==> src/rtl/serial_sub_pkg.sv <==
// Shared definitions for the bit-serial subtractor: FSM state encoding and default width.
package serial_sub_pkg;

    typedef enum logic [1:0] {
        IDLE  = 2'd0,
        SHIFT = 2'd1,
        DONE  = 2'd2
    } serial_sub_state_t;

    localparam int SERIAL_SUB_N_DEFAULT = 8;

endpackage

==> src/rtl/fs_nand_only.sv <==
// One-bit full subtractor built only from two-input nand primitives:
// d = a ^ b ^ bin, bout = (~a & b) | (~(a ^ b) & bin).
module fs_nand_only (
    input  logic a,
    input  logic b,
    input  logic bin,
    output logic d,
    output logic bout
);

    logic n1, n2, n3, x;
    logic m1, m2, m3;
    logic na, nx, t1, t2;

    // x = a ^ b
    nand g_n1 (n1, a, b);
    nand g_n2 (n2, a, n1);
    nand g_n3 (n3, b, n1);
    nand g_x  (x, n2, n3);

    // d = x ^ bin
    nand g_m1 (m1, x, bin);
    nand g_m2 (m2, x, m1);
    nand g_m3 (m3, bin, m1);
    nand g_d  (d, m2, m3);

    // bout = nand(nand(~a, b), nand(~x, bin))
    nand g_na (na, a, a);
    nand g_nx (nx, x, x);
    nand g_t1 (t1, na, b);
    nand g_t2 (t2, nx, bin);
    nand g_bo (bout, t1, t2);

endmodule

==> src/rtl/serial_sub_nand.sv <==
// Bit-serial N-bit subtractor (LSB first, one bit per clock) using a nand-only full subtractor.
// Optional signed-overflow output ovf is enabled by defining SERIAL_SUB_OVF_EN.
module serial_sub_nand
    import serial_sub_pkg::*;
#(
    parameter int N = SERIAL_SUB_N_DEFAULT
) (
    input  logic         clk,
    input  logic         rst,
    input  logic         start,
    input  logic [N-1:0] a,
    input  logic [N-1:0] b,
    output logic         busy,
    output logic         done,
    output logic [N-1:0] diff,
    output logic         bout
`ifdef SERIAL_SUB_OVF_EN
    ,
    output logic         ovf
`endif
);

    localparam int CW = (N > 1) ? $clog2(N) : 1;
    localparam logic [CW-1:0] LAST = CW'(N - 1);

    serial_sub_state_t state_q, state_d;
    logic [N-1:0]  a_q, a_d;
    logic [N-1:0]  b_q, b_d;
    logic [N-1:0]  diff_q, diff_d;
    logic          borrow_q, borrow_d;
    logic [CW-1:0] cnt_q, cnt_d;
    logic          fs_d, fs_bout;

`ifdef SERIAL_SUB_OVF_EN
    logic as_q, as_d;
    logic bs_q, bs_d;
    logic ovf_q, ovf_d;
`endif

    fs_nand_only u_fs (
        .a    (a_q[0]),
        .b    (b_q[0]),
        .bin  (borrow_q),
        .d    (fs_d),
        .bout (fs_bout)
    );

    always_comb begin
        state_d  = state_q;
        a_d      = a_q;
        b_d      = b_q;
        diff_d   = diff_q;
        borrow_d = borrow_q;
        cnt_d    = cnt_q;
        busy     = 1'b0;
        done     = 1'b0;
`ifdef SERIAL_SUB_OVF_EN
        as_d     = as_q;
        bs_d     = bs_q;
        ovf_d    = ovf_q;
`endif
        case (state_q)
            SHIFT: begin
                busy     = 1'b1;
                a_d      = a_q >> 1;
                b_d      = b_q >> 1;
                diff_d   = {fs_d, diff_q[N-1:1]};
                borrow_d = fs_bout;
                cnt_d    = cnt_q + 1'b1;
                if (cnt_q == LAST) begin
                    state_d = DONE;
`ifdef SERIAL_SUB_OVF_EN
                    // fs_d on the last step is the result sign bit
                    ovf_d   = (as_q ^ bs_q) & (as_q ^ fs_d);
`endif
                end
            end
            DONE: begin
                done    = 1'b1;
                state_d = IDLE;
            end
            default: state_d = IDLE;
        endcase

        // Start is honoured from IDLE and DONE only, giving back-to-back operation from DONE
        if (start && (state_q != SHIFT)) begin
            state_d  = SHIFT;
            a_d      = a;
            b_d      = b;
            borrow_d = 1'b0;
            cnt_d    = '0;
`ifdef SERIAL_SUB_OVF_EN
            as_d     = a[N-1];
            bs_d     = b[N-1];
`endif
        end
    end

    always_ff @(posedge clk or posedge rst) begin
        if (rst) begin
            state_q  <= IDLE;
            a_q      <= '0;
            b_q      <= '0;
            diff_q   <= '0;
            borrow_q <= 1'b0;
            cnt_q    <= '0;
        end else begin
            state_q  <= state_d;
            a_q      <= a_d;
            b_q      <= b_d;
            diff_q   <= diff_d;
            borrow_q <= borrow_d;
            cnt_q    <= cnt_d;
        end
    end

`ifdef SERIAL_SUB_OVF_EN
    always_ff @(posedge clk or posedge rst) begin
        if (rst) begin
            as_q  <= 1'b0;
            bs_q  <= 1'b0;
            ovf_q <= 1'b0;
        end else begin
            as_q  <= as_d;
            bs_q  <= bs_d;
            ovf_q <= ovf_d;
        end
    end

    assign ovf = ovf_q;
`endif

    assign diff = diff_q;
    assign bout = borrow_q;

endmodule

==> config.mk <==
export PLATFORM = asap7
export DESIGN_NAME = serial_sub_nand
export DESIGN_NICKNAME = d
export VERILOG_FILES = /design/src/rtl/serial_sub_pkg.sv /design/src/rtl/fs_nand_only.sv /design/src/rtl/serial_sub_nand.sv
export SDC_FILE = /design/constraint.sdc
export NUM_CORES = 1
export LEC_CHECK = 0
export ABC_CLOCK_PERIOD_IN_PS = 170
export BUFFER_PORTS_ARGS = -buffer_cell BUFx3_ASAP7_75t_R
export CAP_MARGIN = 10
export CORE_MARGIN = 1
export CORE_UTILIZATION = 51
export CORNER = TC
export DETAILED_ROUTE_END_ITERATION = 12
export GPL_TIMING_DRIVEN = 0
export PLACE_DENSITY_LB_ADDON = 0.3
export SETUP_SLACK_MARGIN = 30.0
export SYNTH_ARGS = -nofsm -noshare
export SYNTH_HDL_FRONTEND = slang
export SYNTH_SLANG_ARGS = --single-unit
==> constraint.sdc <==
# times in ps, capacitances in fF
create_clock -name clk -period 170 [get_ports clk]
set_input_delay 17 -clock clk [delete_from_list [all_inputs] [get_ports clk]]
set_output_delay 17 -clock clk [all_outputs]
set_load 0.5 [all_outputs]
==> flow_metrics.tcl, run 1 <==
set metrics [dict create \
    synth_area_um2 22.9 \
    vias_per_cell 6.17 \
    synth_area_per_cell_um2 0.149 \
    cts_tree "built" \
    routed_wl_um 496 \
    nFillCells 200 \
    num_rows 24 \
    skew_ps 3.83 \
    cp.arrival_ps 203 \
    clock-sinks 30 \
    power.density_mw_per_mm2 44600 \
    worstSetupStartpointType "register" \
    finalCoreUtilization_pct 76.4 \
    ant_nets 0 \
    rsz0062_at_grt "yes" \
    ys_types 25 \
    irDropWorstVdd_v 0.00932 \
    fin_crit_sh_pct 129 \
    clockBufferDepth 2 \
    grt-ovfl-total 0 \
    yosysSeqAreaShare_pct 49.6 \
    ys_seq_elements 30 \
    status "complete, but fails checks" \
    violations "negative setup slack" \
    worst_slew_pin_slew_ps 259 \
    clk_latency_ps 50 \
    grt_pass1_vias 1728 \
    hpwl_um 315 \
    p_leak_nw 26.7 \
    relSlewSlack_pct 19.1 \
    die_h_um 8.70 \
    vias 1844 \
    first_pass_iters 4 \
    io-pin-count 30 \
    post-route-min-period_ps 220 \
    avgRoutedWirePerCell_um 1.66 \
    drt-initial-drc-count 82 \
    yosys.area.top_type "DFFASRHQNx1" \
    critPathKind "reg2out" \
    diodes 0 \
    drv_cap 0 \
    core_um2 43.0 \
    cts.htree.levels 2 \
    synth_top_area_share_pct 49.6 \
    clockRootBuffer "BUFx2" \
    setup_viol 33 \
    start_util_pct 53.2 \
    dieArea_um2 75.7 \
    clk_pin_slew_ps 27 \
    cp-end-kind "primary output" \
    ys_warn_count 1 \
    grt_first_pass_wirelength_um 823 \
    cp.required_ps 153 \
    slew_violations 0 \
    fp.dieW_um 8.70 \
    crit_path_max_fanout 2 \
    setup_ws_ps -49.9 \
    max_freq_mhz 4550 \
    grt_util_all_layers_pct 8.57 \
    drive_above_1_share_pct 47.4 \
    finalNetCount 271 \
    synthCells 154 \
    hold_slack_ps 2.15 \
    port_buffers 29 \
    gp_congestion 0.494 \
    cts_buffers 5 \
    hold_path_class "in2reg" \
    drc 0 \
    finalHoldViolations 0 \
    grt_max_degree 31 \
    synth_area_leaders "DFFASRHQNx1 50%, OA21x2 10%, AO221x1 8.9%" \
    syn2layout_area_growth_pct 43.5 \
]
==> through the flow <==
stage | power, mW | instance area [um2] | std cells | worst slack, ps | TNS (ps)
5_1_grt | 1.52 | 32.9 | 299 | -60.2 | -1502
3_5_place_dp | 1.09 | 28.2 | 260 | -32.6 | -749
3_3_place_gp | 1.08 | 28.2 | 260 | -28.1 | -635
4_1_cts | 1.44 | 32.4 | 293 | -49.2 | -1188
6_report | 1.47 | 32.9 | 299 | -49.9 | -1290
2_1_floorplan | 0.973 | 24.3 | 183 | -15.0 | -287
==> cells by family after synthesis <==
group	after synthesis	share of synthesized area [%]
buffers and inverters	43	11.3
XOR/XNOR	1	0.700
other	1	0.191
AND/OR/NAND/NOR	30	11.8
flip-flops	30	49.6
AO/OA/AOI/OAI	48	25.4
adder cells (fa/ha/maj)	1	0.891
==> per-layer routing <==
layer	track usage, %	vias to the layer above	routed length (um)
M6	0	0	0
M2	18.7	972	151
M1	-	673	-
M7	0	-	0
M3	17.1	172	255
M4	2.65	27	70
M5	3.56	0	19
==> cells in the final DEF, fill, tap and decap left out, types with 5 or more instances in the layout <==
master	count
BUFx2	13
AO221x1	14
OA211x2	5
NOR2x1	16
BUFx6f	11
DFFASRHQNx1	30
BUFx12f	5
TIEHIx1	30
OA21x2	23
INVx2	5
BUFx3	47
OR3x1	7
INVx1	26
==> cell type report <==
class                           count  area, um2  share of cell area [%]
Tap cell                           48       1.40                    4.26
Multi-Input combinational cell     80       8.95                    27.2
Tie cell                           30       1.31                    3.99
Buffer                             10       1.46                    4.44
Inverter                           33       1.62                    4.92
Clock buffer                        7      0.510                    1.55
Sequential cell                    30       11.4                    34.6
Timing Repair Buffer               61       6.24                    19.0
==> worst max-delay path, stage by stage, from the launching register on <==
cell and delay (ps):
DFFASRHQNx1 64, BUFx3 25, INVx5 8, NAND2x2 14
INVx4 10, BUFx12f 17, BUFx6f 15
==> where the power goes <==
part,total [mW],internal [mW],switching [mW]
Clock,0.107,0.0413,0.0655
Combinational,0.916,0.579,0.337
Sequential,0.443,0.363,0.0795
Total,1.47,0.983,0.482
==> synthesized netlist by cell type, drive strengths merged <==
library cell / number
OR3: 7
DFFASRHQN: 30
AO221: 14
NOR2: 16
OR5: 1
AO21: 3
AND3: 2
XOR2: 1
TIEHI: 1
INV: 33
OA21: 23
AND2: 1
FA: 1
BUF: 10
AO31: 1
OA211: 5
NAND2: 3
AOI21: 1
OA31: 1
==> sequential cells by signal (all words and copies together), names as in the netlist <==
name and cells:
bout 1, state_q 2, a_q 8, cnt_q 3, b_q 8, diff 8
==> worst paths after layout <==
kind	end	slack, ps	from	cells past startpoint
hold reg to reg	diff[0]	72	diff[0]	2
setup reg to reg	a_q[3]	-45	state_q[0]	6
hold / removal	a_q[1]	2	a[1]	3
setup / recovery	busy	-50	state_q[0]	6
max in group asynchronous	b_q[0]	99	rst	2
min in group asynchronous	b_q[3]	23	rst	2
==> timing repair <==
action,in CTS,in global routing
hold endpoints to repair,2,2
cloned,3,0
setup buffers,21,4
hold buffers,2,2
pin swaps,6,1
gates resized for setup,34,0
endpoints found under the setup margin,41,41
No activity file was read; power rests on OpenSTA's default activity.
==> run 2, diff against run 1 <==
CORE_UTILIZATION = 25   (was 51)
GPL_TIMING_DRIVEN = not set   (was 0)
==> run 2 against run 1 <==
  * The run still ends with negative setup slack unresolved
  * Critical endpoint unchanged
  * Power decreased by 5.8%
  * Critical path type unchanged
  * First-iteration DRC count is 2.4% lower
  * Fmax rose by 5.7%
==> flow_metrics.tcl, run 2 (synthesized netlist as in run 1, its figures left out) <==
set metrics [dict create \
    cp_cell_sequence "BUFx6f -> NAND2x2 -> INVx4 -> BUFx6f" \
    worst_slew_pin_slew_ps 58.5 \
    vias 1803 \
    rsz0062_at_grt "yes" \
    skew_ps 3.88 \
    fin_cells 325 \
    mostFrequentLayoutCells "51 x BUFx3, 30 x DFFASRHQNx1, 30 x TIEHIx1" \
    hold_slack_ps 1.64 \
    io-pin-count 30 \
    core_um2 89.8 \
    dp_cells 291 \
    p_leak_nw 25.6 \
    violations "negative setup slack" \
    multi_input_area_um2 8.95 \
    register_area_um2 11.4 \
    routed_wl_um 479 \
    grt_max_degree 20 \
    port_buffers 29 \
    p_clk_share_pct 10.7 \
    die_h_um 11.6 \
    first_pass_iters 4 \
    status "complete, but fails checks" \
    diodes 0 \
    p_seq_share_pct 31.6 \
    clk_latency_ps 49 \
    drc 0 \
    drt-initial-drc-count 80 \
    total_power_mw 1.38 \
    layout_commonest_cell "BUFx3" \
    reg2reg_depth 6 \
    critical_path.most_common_cell "BUFx6f" \
    syn2layout_area_growth_pct 45.3 \
    finalHoldViolations 0 \
    critPathKind "reg2out" \
    hpwl_um 335 \
    grt_pass1_vias 1681 \
    reg2reg_from "state_q[0]" \
    ant_nets 0 \
    avgRoutedWirePerCell_um 1.47 \
    finalNetCount 274 \
    setup_ws_ps -38.0 \
    clock-sinks 30 \
    power.density_mw_per_mm2 41500 \
    pwr-share-comb_pct 57.7 \
    m2_length_um 186 \
    slew_violations 0 \
    fp.dieW_um 11.6 \
    setup_viol 34 \
    clk_pin_slew_ps 29 \
    cp.arrival_ps 191 \
    dieArea_um2 134 \
    crit_path_max_fanout 2 \
    post-route-min-period_ps 208 \
    grt-ovfl-total 0 \
    clockBufferDepth 2 \
    num_rows 35 \
    slowest_stage "DFFASRHQNx1" \
    p_int_uw 930 \
    slowest_delay_ps 73 \
    wl_m4_um 38 \
    cp.required_ps 153 \
    cp-end-kind "primary output" \
    vias_per_cell 5.55 \
    r2r_slack_ps -37 \
    drive_above_1_share_pct 48.6 \
    hold_path_class "in2async" \
    fin_crit_sh_pct 122 \
    worstSetupStartpointType "register" \
    grt_first_pass_wirelength_um 787 \
    m3_length_um 231 \
    irDropWorstVdd_v 0.00866 \
    cts_tree "built" \
    cts_buffers 5 \
    nFillCells 457 \
    relSlewSlack_pct 81.7 \
    finalCoreUtilization_pct 37.1 \
    start_util_pct 25.5 \
    rr_endpoint "b_q[4]" \
    gp_congestion 0.525 \
    sw_frac_of_total_pct 32.6 \
    clockRootBuffer "BUFx2" \
    switchingPower_uw 450 \
    max_freq_mhz 4810 \
    cts.htree.levels 2 \
    drv_cap 0 \
    grt_util_all_layers_pct 4.56 \
]
-- run 2: power by group through the flow --
stage	registers [mW]	clock network, mW	logic (mW)
2_1_floorplan	0.439	0	0.534
3_3_place_gp	0.444	0	0.675
3_5_place_dp	0.444	0	0.679
4_1_cts	0.435	0.152	0.775
5_1_grt	0.442	0.159	0.835
6_report	0.435	0.148	0.796
-- run 2: worst max-delay path by stage --
stage                           from          to  slack (ps)
after floorplan           state_q[0]  state_q[0]         -15
after global placement    state_q[0]  state_q[1]         -13
after detailed placement  state_q[0]  state_q[1]         -14
after CTS                 state_q[1]        done         -39
after global routing      state_q[0]        busy         -49
final                     state_q[1]        busy         -38
-- run 2: final cells by class --
cell class,count,share of cell area [%]
clock buffer,8,2.45
tie,30,3.94
timing repair buffer,74,21.6
tap,70,6.13
multi-input combinational,80,26.9
inverter,33,4.86
sequential,30,34.2
-- run 2: per-stage QoR --
| step | TNS, ps | setup WS, ps | cell area, um2 |
|---|---|---|---|
| after floorplan | -287 | -15.0 | 24.3 |
| after global placement | -144 | -12.5 | 29.8 |
| after detailed placement | -175 | -13.7 | 29.8 |
| after CTS | -866 | -39.4 | 32.7 |
| after global routing | -1157 | -48.5 | 33.3 |
| final | -911 | -38.0 | 33.3 |
-- run 2: metal layers --
metal | part of all wire (%) | vias up | global-route usage, %
M6 | 0 | 0 | 0
M3 | 48 | 92 | 9.02
M2 | 39 | 1005 | 9.79
M5 | 4.8 | 0 | 2.16
M4 | 7.9 | 26 | 1.40
M1 | - | 680 | -
M7 | 0 | - | 0
-- run 2: timing repair --
item,4_1_cts,5_1_grt
cloned,1,1
hold buffers,5,3
endpoints found under the hold margin,34,3
pin swaps,2,2
setup buffers,13,3
gates resized for setup,15,3
endpoints found under the setup margin,41,41
-- run 2: worst max-delay path, delay by kind of cell, from the launching register on --
kind | cells | cell delay (ps)
simple gates | 1 | 15
flops | 1 | 73
buf+inv | 3 | 52
==> run 3, diff against run 2 <==
CAP_MARGIN = 40   (was 10)
REMOVE_ABC_BUFFERS = 1   (was not set)
==> run 3 against run 2 <==
  * The flow still finishes with violations (negative setup slack)
  * Critical endpoint unchanged
  * Clock-buffer cell count is the same
  * Setup slack worse by 19 ps
  * Power increased by 9.7%
  * Combinational power up 16%
  * Clock skew is 1.2 ps higher
  * Critical path depth grew 1
  * Clock power rose by 3%
  * Worst hold slack better by 0.83 ps
  * Via count increased by 0.94%
  * Non-clock buffer count grew 10
  * Fmax fell by 8.3%
==> flow_metrics.tcl, run 3 (synthesized netlist as in run 1, its figures left out) <==
set metrics [dict create \
    status "complete, but fails checks" \
    violations "negative setup slack" \
    slew_violations 0 \
    drive_above_1_share_pct 50.6 \
    r2r_slack_ps -55 \
    clk_pin_slew_ps 31 \
    dieArea_um2 134 \
    routed_wl_um 502 \
    worstHoldPathCells 3 \
    place_ws_ps -13.7 \
    core_um2 89.8 \
    diodes 0 \
    crit_path_max_fanout 3 \
    setup_viol 34 \
    relSlewSlack_pct 70.4 \
    min_to "a_q[6]" \
    io-pin-count 30 \
    finalHoldViolations 0 \
    post-route-min-period_ps 227 \
    grt-ovfl-total 0 \
    syn2layout_area_growth_pct 52.0 \
    skew_ps 5.10 \
    clockRootBuffer "BUFx2" \
    min_from "a[6]" \
    fin_crit_sh_pct 133 \
    grt_pass1_vias 1649 \
    critPathTopFamily "flip-flops" \
    reg2reg_depth 8 \
    vias_per_cell 5.43 \
    cp_cell_sequence "BUFx6f -> NAND2x2 -> BUFx6f -> INVx6 -> BUFx6f" \
    first_pass_iters 4 \
    drc 0 \
    start_util_pct 25.5 \
    p_leak_nw 28.1 \
    vias 1820 \
    fin_setup_tns_ps -1349 \
    cts.htree.levels 2 \
    port_buffers 29 \
    cp.arrival_ps 210 \
    worst_slew_pin_slew_ps 94.8 \
    gp_congestion 0.507 \
    irDropWorstVdd_v 0.00974 \
    critical_path.most_common_cell "BUFx6f" \
    rr_endpoint "diff[5]" \
    rsz0062_at_grt "yes" \
    critPathKind "reg2out" \
    cp-end-kind "primary output" \
    grt_first_pass_wirelength_um 801 \
    multi_input_area_um2 8.95 \
    finalNetCount 284 \
    grt_util_all_layers_pct 4.67 \
    power.density_mw_per_mm2 43500 \
    num_rows 35 \
    critPathBufInv 4 \
    hold_path_class "in2reg" \
    cp.required_ps 153 \
    worstSetupStartpointType "register" \
    fp.dieW_um 11.6 \
    setup_ws_ps -56.9 \
    cts_buffers 5 \
    mostFrequentLayoutCells "48 x BUFx3, 30 x DFFASRHQNx1, 30 x TIEHIx1" \
    reg2reg_from "state_q[0]" \
    avgRoutedWirePerCell_um 1.50 \
    slowest_delay_ps 76 \
    max_freq_mhz 4410 \
    ant_nets 0 \
    drv_cap 0 \
    die_h_um 11.6 \
    clock-sinks 30 \
    register_area_um2 11.4 \
    cts_tree "built" \
    layout_commonest_cell "BUFx3" \
    clk_latency_ps 51 \
    total_power_mw 1.51 \
    clockBufferDepth 2 \
    hpwl_um 308 \
    grt_max_degree 31 \
    drt-initial-drc-count 69 \
    slowest_stage "DFFASRHQNx1" \
    critPathLaunch "state_q[1]" \
    nFillCells 463 \
]
## run 3: cell count changes in the layout (fill, tap and decap cells not counted), sizes merged
cell  delta
BUF     +10
## run 3: how the worst max path moves through the flow
stage	end	slack (ps)	cells after the start
after floorplan	state_q[1]	-82	3
after global placement	b_q[0]	-14	4
after detailed placement	state_q[1]	-14	3
after CTS	busy	-59	5
after global routing	busy	-67	5
final	busy	-57	5
## run 3: final cells by class
cell class	instances	share of cell area (%)
inverters	33	4.73
multi-input cells	80	25.7
clock buffers	8	2.35
repair buffers	84	24.9
well taps	70	5.86
flip-flops and latches	30	32.7
tie cells	30	3.77
## run 3: routing by layer
metal	up-vias	wire [um]	track usage (%)
M6	0	0	0
M2	1016	210	11.0
M7	-	0	0
M5	0	19	1.66
M4	22	36	1.90
M1	700	-	-
M3	82	235	8.45
## run 3: power breakdown
part           leakage [nW]  internal (mW)  switching (mW)  total (mW)
clock network         0.955         0.0796          0.0731       0.153
logic                  21.8          0.591           0.331       0.922
registers              5.34          0.363          0.0764       0.439
total                  28.1           1.03           0.480        1.51
## run 3: per-stage QoR
step,utilization [%],hold slack [ps],cell area (um2),instances
after global routing,38.8,0.0669,34.8,335
after detailed placement,32.7,51.0,29.3,287
after floorplan,-,27.7,23.1,173
after global placement,32.7,51.0,29.3,287
final,38.8,2.46,34.8,335
after CTS,37.2,0.499,33.4,320
## run 3: repair_timing
| item | 4_1_cts | 5_1_grt |
|---|---|---|
| hold buffers | 6 | 9 |
| cloned | 3 | 0 |
| setup buffers | 16 | 6 |
| hold endpoints to repair | 35 | 9 |
| setup endpoints to repair | 41 | 41 |
| gates resized for setup | 31 | 6 |
| pin swaps | 5 | 4 |
## run 3: worst reg2reg max path, delay by kind of cell (launching register included)
kind / cells / stage delay, ps
compound gates: 1 / 20
buf+inv: 6 / 96
flops: 1 / 80
simple gates: 1 / 12
